**src/rtl/uart_tx.sv**
```systemverilog
// UART transmitter: pulls WIDTH-bit words from a FIFO and sends 8N1-style
// frames (start, WIDTH data bits LSB first, stop) with a registered tx line.
module uart_tx #(
    parameter int WIDTH        = 8,
    parameter int CLKS_PER_BIT = 868
) (
    input  logic             clk,
    input  logic             reset_n,
    input  logic             fifo_empty,
    input  logic [WIDTH-1:0] fifo_dout,
    output logic             fifo_rd_en,
    output logic             tx,
    output logic             busy,
    output logic             tx_done
);

    localparam int CW = $clog2(CLKS_PER_BIT);
    localparam int BW = $clog2(WIDTH) + 1;
    localparam logic [CW-1:0] BAUD_MAX = CW'(CLKS_PER_BIT - 1);
    localparam logic [BW-1:0] BIT_MAX  = BW'(WIDTH - 1);

    typedef enum logic [2:0] {
        IDLE,
        FETCH,
        LOAD,
        START,
        DATA,
        STOP
    } state_e;

    state_e           state_q, state_d;
    logic [CW-1:0]    baud_q, baud_d;
    logic [BW-1:0]    bit_q, bit_d;
    logic [WIDTH-1:0] shift_q, shift_d;
    logic             tx_q, tx_d;
    logic             rd_en_q, rd_en_d;
    logic             done_q, done_d;

    always_ff @(posedge clk or negedge reset_n) begin
        if (!reset_n) begin
            state_q <= IDLE;
            baud_q  <= '0;
            bit_q   <= '0;
            shift_q <= '0;
            tx_q    <= 1'b1;
            rd_en_q <= 1'b0;
            done_q  <= 1'b0;
        end else begin
            state_q <= state_d;
            baud_q  <= baud_d;
            bit_q   <= bit_d;
            shift_q <= shift_d;
            tx_q    <= tx_d;
            rd_en_q <= rd_en_d;
            done_q  <= done_d;
        end
    end

    always_comb begin
        state_d = state_q;
        baud_d  = baud_q;
        bit_d   = bit_q;
        shift_d = shift_q;
        unique case (state_q)
            IDLE: begin
                if (!fifo_empty) state_d = FETCH;
            end
            FETCH: begin
                state_d = LOAD;
            end
            LOAD: begin
                shift_d = fifo_dout;
                bit_d   = '0;
                baud_d  = '0;
                state_d = START;
            end
            START: begin
                if (baud_q == BAUD_MAX) begin
                    baud_d  = '0;
                    state_d = DATA;
                end else begin
                    baud_d = baud_q + CW'(1);
                end
            end
            DATA: begin
                if (baud_q == BAUD_MAX) begin
                    baud_d  = '0;
                    shift_d = shift_q >> 1;
                    if (bit_q == BIT_MAX) begin
                        bit_d   = '0;
                        state_d = STOP;
                    end else begin
                        bit_d = bit_q + BW'(1);
                    end
                end else begin
                    baud_d = baud_q + CW'(1);
                end
            end
            STOP: begin
                if (baud_q == BAUD_MAX) begin
                    baud_d  = '0;
                    state_d = IDLE;
                end else begin
                    baud_d = baud_q + CW'(1);
                end
            end
            default: begin
                state_d = IDLE;
            end
        endcase
    end

    // Outputs are registered from the next state so they align with it.
    always_comb begin
        tx_d = 1'b1;
        unique case (state_d)
            START:   tx_d = 1'b0;
            DATA:    tx_d = shift_d[0];
            default: tx_d = 1'b1;
        endcase
        rd_en_d = (state_d == FETCH);
        done_d  = (state_d == STOP) && (baud_d == BAUD_MAX);
    end

    assign tx         = tx_q;
    assign fifo_rd_en = rd_en_q;
    assign tx_done    = done_q;
    assign busy       = (state_q != IDLE);

endmodule

```
**config.mk**
```make
export PLATFORM = ihp-sg13g2
export DESIGN_NAME = uart_tx
export DESIGN_NICKNAME = d
export VERILOG_FILES = /design/src/rtl/uart_tx.sv
export SDC_FILE = /design/constraint.sdc
export NUM_CORES = 1
export LEC_CHECK = 0
export ABC_AREA = 1
export ABC_CLOCK_PERIOD_IN_PS = 1900
export BUFFER_PORTS_ARGS = -buffer_cell sg13g2_buf_2
export CAP_MARGIN = 25
export CORE_ASPECT_RATIO = 1.25
export CORE_MARGIN = 30
export CORE_UTILIZATION = 38
export DETAILED_ROUTE_END_ITERATION = 6
export PLACE_DENSITY = 0.66
export SETUP_SLACK_MARGIN = 0.5
export SLEW_MARGIN = 5
export SYNTH_ARGS = -nofsm -noshare
export SYNTH_HDL_FRONTEND = slang
export SYNTH_SLANG_ARGS = --single-unit
```
**constraint.sdc**
```tcl
create_clock -name clk -period 1.9 [get_ports clk]
set_clock_uncertainty 0.1 [all_clocks]
set_input_delay 0.19 -clock clk [delete_from_list [all_inputs] [get_ports clk]]
set_output_delay 0.19 -clock clk [all_outputs]
set_load 0.005 [all_outputs]
```
==> flow_summary.json, run 1 <==
{
  "drtIter0Drc": 36,
  "clock-sinks": 28,
  "metal3WireLength_um": 1905,
  "cts_htree_levels": 2,
  "timing_hold_violations_final": 0,
  "area_growth_syn_to_layout_pct": 12.10,
  "final_max_slew_viol_count": 0,
  "synth.net_count": 205,
  "post_drt_via_cell_ratio": 5.554,
  "power_density_nw_per_um2": 331.8,
  "synth.yosys.warnings": 1,
  "place.port_buffers": 14,
  "status": "finished clean",
  "routed_wl_um": 4405,
  "tritoncts.num_buffers": 5,
  "total_routed_wire_length_on_the_metal2_layer_um": 2361,
  "route.vias.total": 1244,
  "maximum_number_of_pins_on_one_net_before_global_route_repair": 9,
  "firstDrtPassIters": 4,
  "groute.usage.overall": 0.03060,
  "first_global_vias": 1259,
  "grt_first_pass_wirelength_um": 7164,
  "pins_over_their_fanout_limit": 0,
  "avgSynthCellArea_sq_um": 14.07,
  "cts.clk_slew.worst_paths_ns": 0.05,
  "vdd.ir_drop.worst_mv": 4.306,
  "place_hpwl_um": 3532,
  "tritoncts": "built",
  "drt_drc_violations_left": 0,
  "transition_time_at_the_pin_with_the_least_slew_margin_ns": 0.2169,
  "fin_tns_setup_ns": 0,
  "die_w_um": 135.8,
  "antenna_found_initial": 0,
  "timing.critical_path.arrival_ns": 1.29,
  "post-route-worst-setup-slack_ns": 0.5753,
  "number_of_diodes_added_for_antenna_fixing": 0,
  "final_util": 0.4296,
  "clk_latency_ns": 0.19,
  "holdWs_ns": 0.02376,
  "drv_cap": 0,
  "num_rows": 25,
  "cts-root-buf": "buf_4",
  "layout-drive-gt1-share": 0.2545,
  "synthesis.area_sq_um": 2729,
  "io_pins": 15,
  "globalRoute.totalOverflow": 0,
  "critPathKind": "reg2reg",
  "clockBufferDepth": 2,
  "upper_clock_frequency_limit_ghz": 0.7549,
  "start_util": 0.3832,
  "finalCritPeriodShare": 0.6972,
  "nFillCells": 462,
  "die-area_sq_um": 21010,
  "slew-limit-headroom": 0.9135,
  "critical_path_peak_fanout": 7,
  "synth_sequential_area_ratio": 0.5027,
  "crit_path_start_kind": "flip-flop",
  "cp_data_required_time_ns": 1.86,
  "min-delay-path-class": "in2reg",
  "pleak_nw": 264.3,
  "ys_ff_latch": 28,
  "postSynthCellCount": 194,
  "end_kind": "flip-flop",
  "synth_cell_types": 21,
  "finalWorstPathRequiredPeriod_ns": 1.325,
  "nNetsFinal": 237,
  "final_estimated_routing_congestion_in_global_placement": 0.4918,
  "amount_of_wire_on_metal4_after_detailed_routing_um": 137,
  "wl_per_cell_um": 19.67,
  "floorplan.core_area_sq_um": 7122,
  "final_antenna_net_count": 0,
  "setup_viol": 0,
  "die_height_um": 154.7,
  "n_tap_cell": 0,
  "pre_cts_ws_ns": 0.4898,
  "rsz0062_at_grt": "yes"
}
## critical path: stages (launching register included)
cell and delay (ns):
dfrbpq_2 0.20, inv_4 0.03, nor2_1 0.04, inv_2 0.04, nand2_2 0.09, buf_8 0.10, nor2_2 0.10, nand2_2 0.07
nand2_2 0.04, nand3_1 0.09, nor2_1 0.10, nand3_1 0.09, nor3_1 0.11
## through the flow
stage	power (W)	cells	instance area [sq um]
final	0.001015	224	3059
after global routing	0.001047	224	3059
after CTS	0.001025	218	2954
after detailed placement	0.0008082	213	2876
after global placement	0.0008079	213	2876
after floorplan	0.0007919	194	2729
## where the power goes
group,internal [W],switching [W]
clock network,0.0000974,0.000116
registers,0.000779,0.00000254
logic,0.00000894,0.0000112
total,0.000885,0.000129
## layer usage
| metal | GRT usage | part of all wire |
|---|---|---|
| Metal2 | 0.07179 | 0.54 |
| Metal4 | 0.0006526 | 0.031 |
| Metal5 | 0 | 0 |
| Metal3 | 0.05186 | 0.43 |
## state kept, by name (all words and copies together) (netlist names)
register,cells
bit_q,4
tx,1
tx_done,1
state_q,3
baud_q,10
shift_q,8
fifo_rd_en,1
## kinds of logic (layout without fill, tap and decap cells)
logic type / after synthesis / count (layout) / synth area share
buffers and inverters: 42 / 72 / 0.09509
and+or+nand+nor: 98 / 98 / 0.3085
AOI/OAI and AO/OA: 26 / 26 / 0.09365
DFF: 28 / 28 / 0.5027
## cells in the final DEF, fill, tap and decap left out, drive strengths merged
cell type and count:
nand2b 5, nand3 13, o21ai 10, a22oi 8
and2 1, nor2 28, nand4 3, nand2 37
nor3 6, dfrbpq 28, inv 41, a21oi 8
nor2b 5, buf 31
## cell type report
class	count	area, sq um	share of cell area
multi-input cells	124	1134	0.3707
inverters	41	239.5	0.07829
repair buffers	26	232.2	0.07592
clock buffers	5	72.58	0.02372
flip-flops and latches	28	1381	0.4514
## cells in the mapped netlist
cell type,count,area share
inv_4,1,0.0040
a21oi_2,1,0.0053
inv_2,4,0.011
inv_1,36,0.072
nor2b_2,1,0.0047
dfrbpq_1,28,0.50
nand2b_1,5,0.017
buf_8,1,0.0086
nor2b_1,4,0.013
nor2_2,9,0.036
a21oi_1,7,0.023
nand4_1,3,0.012
and2_1,1,0.0033
nor3_1,3,0.010
nor2_1,19,0.051
a22oi_1,8,0.032
nor3_2,3,0.018
nand3_1,13,0.043
nand2_1,35,0.093
nand2_2,2,0.0080
o21ai_1,10,0.033
## worst paths after layout
kind / from / endpoint / slack, ns / cells after the start
worst min register to register: bit_q[3] / bit_q[3] / 0.17 / 2
worst max register to register: state_q[2] / tx_done / 0.58 / 12
worst min-delay path: fifo_empty / fifo_rd_en / 0.02 / 2
min in group asynchronous: reset_n / shift_q[0] / 0.12 / 1
max in group asynchronous: reset_n / baud_q[3] / 1.30 / 2
worst max-delay path: state_q[2] / tx_done / 0.58 / 12
## timing repair
action,CTS,global route
endpoints found under the setup margin,1,3
cloned,0,0
pin swaps,0,7
setup buffers,0,6
gates resized for setup,2,18
hold buffers,0,0
Power figures use the tool's default switching activity.
==> inputs of run 2 (changes only) <==
--- a/config.mk
+++ b/config.mk
@@ -5,15 +5,15 @@
 export SDC_FILE = /design/constraint.sdc
 export NUM_CORES = 1
 export LEC_CHECK = 0
-export ABC_AREA = 1
-export ABC_CLOCK_PERIOD_IN_PS = 1900
+export ABC_AREA = 0
+export ABC_CLOCK_PERIOD_IN_PS = 1100
 export BUFFER_PORTS_ARGS = -buffer_cell sg13g2_buf_2
 export CAP_MARGIN = 25
 export CORE_ASPECT_RATIO = 1.25
 export CORE_MARGIN = 30
 export CORE_UTILIZATION = 38
 export DETAILED_ROUTE_END_ITERATION = 6
-export PLACE_DENSITY = 0.66
+export PLACE_DENSITY = 0.68
 export SETUP_SLACK_MARGIN = 0.5
 export SLEW_MARGIN = 5
 export SYNTH_ARGS = -nofsm -noshare
==> constraint.sdc (replaced) <==
create_clock -name clk -period 1.1 [get_ports clk]
set_clock_uncertainty 0.1 [all_clocks]
set_input_delay 0.11 -clock clk [delete_from_list [all_inputs] [get_ports clk]]
set_output_delay 0.11 -clock clk [all_outputs]
set_load 0.005 [all_outputs]
==> run 2 against run 1 <==
  * The run now ends with negative hold slack, negative setup slack unresolved
  * Worst setup slack worse by 0.83 ns
  * Cell count increased by 25%
  * Hold slack got worse by 0.086 ns
  * Combinational power grew 110%
  * Area after synthesis rose by 4.7%
  * Flip-flop and latch count stayed put
  * Sequential power rose by 73%
  * Total power is 78% higher
  * Synthesized cell count is 7.2% lower
  * Die area increased by 2.8%
  * Critical endpoint unchanged
==> flow_summary.json, run 2 <==
{
  "timing.critical_path.arrival_ns": 1.31,
  "cpMostUsedCell": "nor4_2",
  "postSynthCellCount": 180,
  "layout-drive-gt1-share": 0.3536,
  "upper_clock_frequency_limit_ghz": 0.7403,
  "cts-root-buf": "buf_4",
  "worst_hold_path.num_cells": 2,
  "die_w_um": 137.6,
  "reg2reg_setup_slack_ns": -0.25,
  "firstDrtPassIters": 4,
  "end_kind": "flip-flop",
  "tritoncts": "built",
  "nFillCells": 410,
  "violated_checks": "negative hold slack, negative setup slack",
  "pins_over_their_fanout_limit": 0,
  "clock-sinks": 28,
  "ys_top_cells_by_area": "dfrbpq_1, nand2_1, a21oi_1",
  "antenna_found_initial": 0,
  "grt_busiest_layer": "Metal2",
  "setup_viol": 22,
  "post-route-worst-setup-slack_ns": -0.2508,
  "amount_of_wire_on_metal4_after_detailed_routing_um": 239,
  "drt_drc_violations_left": 0,
  "transition_time_at_the_pin_with_the_least_slew_margin_ns": 0.2222,
  "global_route.usage.metal2": 0.09976,
  "top_register": "baud_q",
  "route.vias.total": 1592,
  "routed_wl_um": 5862,
  "cts.clk_slew.worst_paths_ns": 0.05,
  "area_fraction_of_the_dominant_cell_type_after_synthesis": 0.4801,
  "finalWorstPathRequiredPeriod_ns": 1.351,
  "slew-limit-headroom": 0.9114,
  "metal4_usage": 0,
  "ys_ff_latch": 28,
  "critical_path.startpoint": "baud_q[0]",
  "groute.usage.overall": 0.03696,
  "ff2ff_path_depth": 6,
  "yosys_most_used_dff": "dfrbpq_1",
  "grt_util_metal3": 0.05417,
  "timing.critical_path.buf_inv": 0,
  "most_numerous_cell_in_the_yosys_netlist": "dfrbpq_1",
  "largest_reg_flops": 10,
  "start_util": 0.3913,
  "maximum_number_of_pins_on_one_net_before_global_route_repair": 9,
  "path_depth": 6,
  "final_cell_count_no_fill": 280,
  "status": "complete, but fails checks",
  "cp_slowest_stage_delay_ns": 0.23,
  "pleak_nw": 236.6,
  "post_drt_via_cell_ratio": 5.686,
  "power_density_nw_per_um2": 456.1,
  "synth.largest_area_cell": "dfrbpq_1",
  "tritoncts.num_buffers": 5,
  "critPathKind": "reg2reg",
  "first_global_vias": 1526,
  "total_routed_wire_length_on_the_metal2_layer_um": 3379,
  "place.port_buffers": 14,
  "io_pins": 15,
  "cp_top_family": "simple AND/OR/NAND/NOR gates",
  "drv_cap": 0,
  "crit_chain": "nand3b_1 -> nor4_2 -> mux2_2 -> nor4_2 -> nand4_1 -> nor4_1",
  "synth.yosys.warnings": 1,
  "synth_cell_types": 37,
  "die_height_um": 157.0,
  "floorplan.core_area_sq_um": 7303,
  "rr_endpoint": "tx_done",
  "biggestRegsByFlops": "baud_q: 10 flops, shift_q: 8 flops, bit_q: 4 flops",
  "synth_sequential_area_ratio": 0.4801,
  "drtIter0Drc": 81,
  "synth.net_count": 191,
  "regToRegStartpoint": "baud_q[0]",
  "final_estimated_routing_congestion_in_global_placement": 0.4814,
  "clockBufferDepth": 2,
  "min-delay-path-class": "in2reg",
  "crit_path_top_delay_cell": "mux2_2",
  "die-area_sq_um": 21590,
  "cts_htree_levels": 2,
  "num_rows": 25,
  "metal3WireLength_um": 2243,
  "cp_data_required_time_ns": 1.06,
  "globalRoute.totalOverflow": 0,
  "mostFrequentLayoutCell": "buf_1",
  "timing.critical_path.to": "tx_done",
  "synthesis.area_sq_um": 2858,
  "crit_path_start_kind": "flip-flop",
  "final_antenna_net_count": 0,
  "finalCritPeriodShare": 1.228,
  "critical_path_peak_fanout": 2,
  "vdd.ir_drop.worst_mv": 4.837,
  "clk_latency_ns": 0.20,
  "number_of_diodes_added_for_antenna_fixing": 0,
  "timing_hold_violations_final": 2,
  "rsz0062_at_grt": "yes",
  "nNetsFinal": 290,
  "wl_per_cell_um": 20.94,
  "mostFrequentLayoutCells": "buf_1, buf_2, dfrbpq_1",
  "holdWs_ns": -0.06263,
  "final_max_slew_viol_count": 0,
  "synth.top_cells.by_count": "dfrbpq_1, nand2_1, nor2_1, a21oi_1, o21ai_1",
  "area_growth_syn_to_layout_pct": 38.92,
  "grt_first_pass_wirelength_um": 9086,
  "avgSynthCellArea_sq_um": 15.88,
  "n_tap_cell": 0,
  "place_hpwl_um": 4159,
  "total_placed_cells_including_tap_cells": 255
}
run 2: layout make-up:
class	instances	area, sq um	area share
sequential	28	1388	0.3496
inverter	11	59.88	0.01508
timing repair buffer	100	996.1	0.2509
multi-input combinational	133	1432	0.3606
clock buffer	8	94.35	0.02377
run 2: timing repair:
action,CTS,global route
pin swaps,18,19
setup buffers,13,4
endpoints found under the setup margin,32,32
hold endpoints to repair,5,4
resized for setup,39,22
run 2: how the worst min path moves through the flow:
stage	startpoint	to	slack, ns
after floorplan	fifo_empty	fifo_rd_en	0.07
after global placement	fifo_empty	fifo_rd_en	0.15
after detailed placement	fifo_empty	fifo_rd_en	0.15
after CTS	fifo_empty	fifo_rd_en	-0.07
after global routing	fifo_empty	fifo_rd_en	-0.08
final	fifo_empty	fifo_rd_en	-0.06
run 2: logic make-up (layout without fill, tap and decap cells):
logic type      count (synthesis)  after routing  share of synthesized area
compound gates                 41             41                     0.1415
xor+xnor                        4              4                    0.02032
buf+inv                        19            119                    0.07175
flops                          28             28                     0.4801
mux                             2              2                    0.01333
simple gates                   86             86                     0.2730
run 2: per-stage QoR:
step,setup WS (ns),power [W],utilization,TNS [ns],instance area [sq um]
after floorplan,-0.3647,0.001370,-,-2.892,2947
after global placement,-0.1964,0.001400,0.4688,-2.650,3424
after detailed placement,-0.2309,0.001401,0.4688,-3.063,3424
after CTS,-0.2331,0.001827,0.5225,-3.271,3816
after global routing,-0.3338,0.001866,0.5436,-5.416,3970
final,-0.2508,0.001811,0.5436,-3.654,3970
run 2: metal layers:
layer   vias to the layer above  share of wire
Metal1                      844              -
Metal2                      702           0.58
Metal3                       46           0.38
Metal4                        0          0.041
Metal5                        -              0
run 2: where the power goes:
group	internal [W]	switching [W]
Combinational	0.0000194	0.0000218
Clock	0.000199	0.000221
Sequential	0.00134	0.00000565
==> inputs of run 3 (changes only) <==
--- a/config.mk
+++ b/config.mk
@@ -11,9 +11,9 @@
 export CAP_MARGIN = 25
 export CORE_ASPECT_RATIO = 1.25
 export CORE_MARGIN = 30
-export CORE_UTILIZATION = 38
+export CORE_UTILIZATION = 45
 export DETAILED_ROUTE_END_ITERATION = 6
-export PLACE_DENSITY = 0.68
+export PLACE_DENSITY = 0.77
 export SETUP_SLACK_MARGIN = 0.5
 export SLEW_MARGIN = 5
 export SYNTH_ARGS = -nofsm -noshare
==> run 3 against run 2 <==
  * The flow still finishes with violations (negative hold slack, negative setup slack)
  * Clock-buffer cell count is the same
  * Cell count grew 0.36%
  * First-iteration DRC count grew 31%
  * Worst setup slack lost 0.036 ns
  * Clock power shrank 1%
  * Sequential power is essentially flat
  * Flip-flop and latch count is the same
  * Register-to-register slack lost 0.04 ns
  * Global-route usage grew 0.15 points
  * Highest routed layer is now Metal5
==> flow_summary.json, run 3 (synthesis gave the netlist of run 2 again) <==
{
  "power_density_nw_per_um2": 465.7,
  "setup_viol": 22,
  "nFillCells": 307,
  "vdd.ir_drop.worst_mv": 5.960,
  "die_w_um": 131.3,
  "holdWs_ns": -0.06875,
  "timing.critical_path.arrival_ns": 1.34,
  "post-route-worst-setup-slack_ns": -0.2870,
  "finalCritPeriodShare": 1.261,
  "maximum_number_of_pins_on_one_net_before_global_route_repair": 9,
  "violated_checks": "negative hold slack, negative setup slack",
  "die-area_sq_um": 19570,
  "critPathKind": "reg2reg",
  "route.vias.total": 1566,
  "n_tap_cell": 0,
  "first_global_vias": 1558,
  "finalInstanceArea_sq_um": 3879,
  "timing_hold_violations_final": 2,
  "total_routed_wire_length_on_the_metal2_layer_um": 3257,
  "num_rows": 23,
  "firstDrtPassIters": 4,
  "slew-limit-headroom": 0.9033,
  "tritoncts.num_buffers": 5,
  "status": "complete, but fails checks",
  "drt_drc_violations_left": 0,
  "clk_latency_ns": 0.20,
  "largest_reg_flops": 10,
  "area_growth_syn_to_layout_pct": 35.75,
  "upper_clock_frequency_limit_ghz": 0.7210,
  "amount_of_wire_on_metal4_after_detailed_routing_um": 278,
  "number_of_diodes_added_for_antenna_fixing": 0,
  "place_hpwl_um": 4200,
  "die_height_um": 149.1,
  "final_max_slew_viol_count": 0,
  "drtIter0Drc": 106,
  "place.port_buffers": 14,
  "critical_path_peak_fanout": 2,
  "pleak_nw": 169.8,
  "io_pins": 15,
  "post_drt_via_cell_ratio": 5.573,
  "final_estimated_routing_congestion_in_global_placement": 0.4816,
  "layout-drive-gt1-share": 0.3167,
  "rsz0062_at_grt": "yes",
  "wl_per_cell_um": 20.06,
  "min-delay-path-class": "in2reg",
  "biggestRegsByFlops": "baud_q: 10 flops, shift_q: 8 flops, bit_q: 4 flops",
  "cts-root-buf": "buf_4",
  "start_util": 0.4658,
  "crit_path_start_kind": "flip-flop",
  "transition_time_at_the_pin_with_the_least_slew_margin_ns": 0.2425,
  "final_antenna_net_count": 0,
  "drv_cap": 0,
  "clockBufferDepth": 2,
  "floorplan.core_area_sq_um": 6134,
  "cts_htree_levels": 2,
  "antenna_found_initial": 0,
  "finalWorstPathRequiredPeriod_ns": 1.387,
  "grt_first_pass_wirelength_um": 8755,
  "clock-sinks": 28,
  "globalRoute.totalOverflow": 0,
  "nNetsFinal": 291,
  "pre_cts_ws_ns": -0.3181,
  "routed_wl_um": 5637,
  "placed_cell_area_sq_um": 3415,
  "cts.clk_slew.worst_paths_ns": 0.05,
  "metal3WireLength_um": 2078,
  "mostFrequentLayoutCell": "buf_1",
  "end_kind": "flip-flop",
  "groute.usage.overall": 0.03842,
  "top_register": "baud_q",
  "mostFrequentLayoutCells": "buf_1, buf_2, dfrbpq_1",
  "reg2reg_setup_slack_ns": -0.29,
  "tritoncts": "built",
  "pins_over_their_fanout_limit": 0,
  "cp_data_required_time_ns": 1.05
}
==> run 3: cell count changes in the layout (fill, tap and decap cells not counted), sizes merged <==
| cell | before | now |
|---|---|---|
| buf | 108 | 109 |
==> run 3: worst paths after layout <==
| kind | startpoint | cells past startpoint | to |
|---|---|---|---|
| max in group asynchronous | reset_n | 2 | shift_q[0] |
| worst min-delay path | fifo_empty | 2 | fifo_rd_en |
| worst min register to register | shift_q[3] | 2 | shift_q[3] |
| worst max register to register | baud_q[8] | 6 | tx_done |
| worst max-delay path | baud_q[8] | 6 | tx_done |
| min in group asynchronous | reset_n | 1 | baud_q[6] |
==> run 3: power breakdown <==
part / switching [W] / total [W] / internal [W]
Combinational: 0.0000222 / 0.0000406 / 0.0000184
Clock: 0.000215 / 0.000414 / 0.000199
Sequential: 0.00000605 / 0.00135 / 0.00135
==> run 3: area by class of cell <==
| class | count | area, sq um | share of cell area |
|---|---|---|---|
| Timing Repair Buffer | 101 | 945.3 | 0.2437 |
| Clock buffer | 8 | 94.35 | 0.02432 |
| Multi-Input combinational cell | 133 | 1392 | 0.3587 |
| Inverter | 11 | 59.88 | 0.01543 |
| Sequential cell | 28 | 1388 | 0.3578 |
==> run 3: worst max-delay path, stage by stage (launching register included) <==
cell and delay [ns]:
dfrbpq_2 0.19, nand4_1 0.18, nor4_2 0.16, mux2_2 0.23
nor4_2 0.14, nand4_1 0.11, nor4_1 0.13
==> run 3: through the flow <==
stage,utilization,setup TNS [ns],power [W],instances
after floorplan,-,-2.892,0.001370,180
after global placement,0.5566,-3.860,0.001400,256
after detailed placement,0.5566,-4.171,0.001401,256
after CTS,0.6093,-3.663,0.001811,275
after global routing,0.6324,-6.561,0.001860,281
final,0.6324,-4.439,0.001807,281
==> run 3: what timing repair did <==
item                       in CTS  in global routing
setup endpoints to repair      32                 32
resized for setup              31                 18
pin swaps                      12                  9
hold endpoints to repair        2                  3
setup buffers                  11                  6
==> run 3: per-layer routing <==
metal / GRT usage / part of all wire / vias up
Metal1: - / - / 847
Metal3: 0.05475 / 0.37 / 50
Metal2: 0.1033 / 0.58 / 665
Metal4: 0.002138 / 0.049 / 4
Metal5: 0 / 0.0039 / -
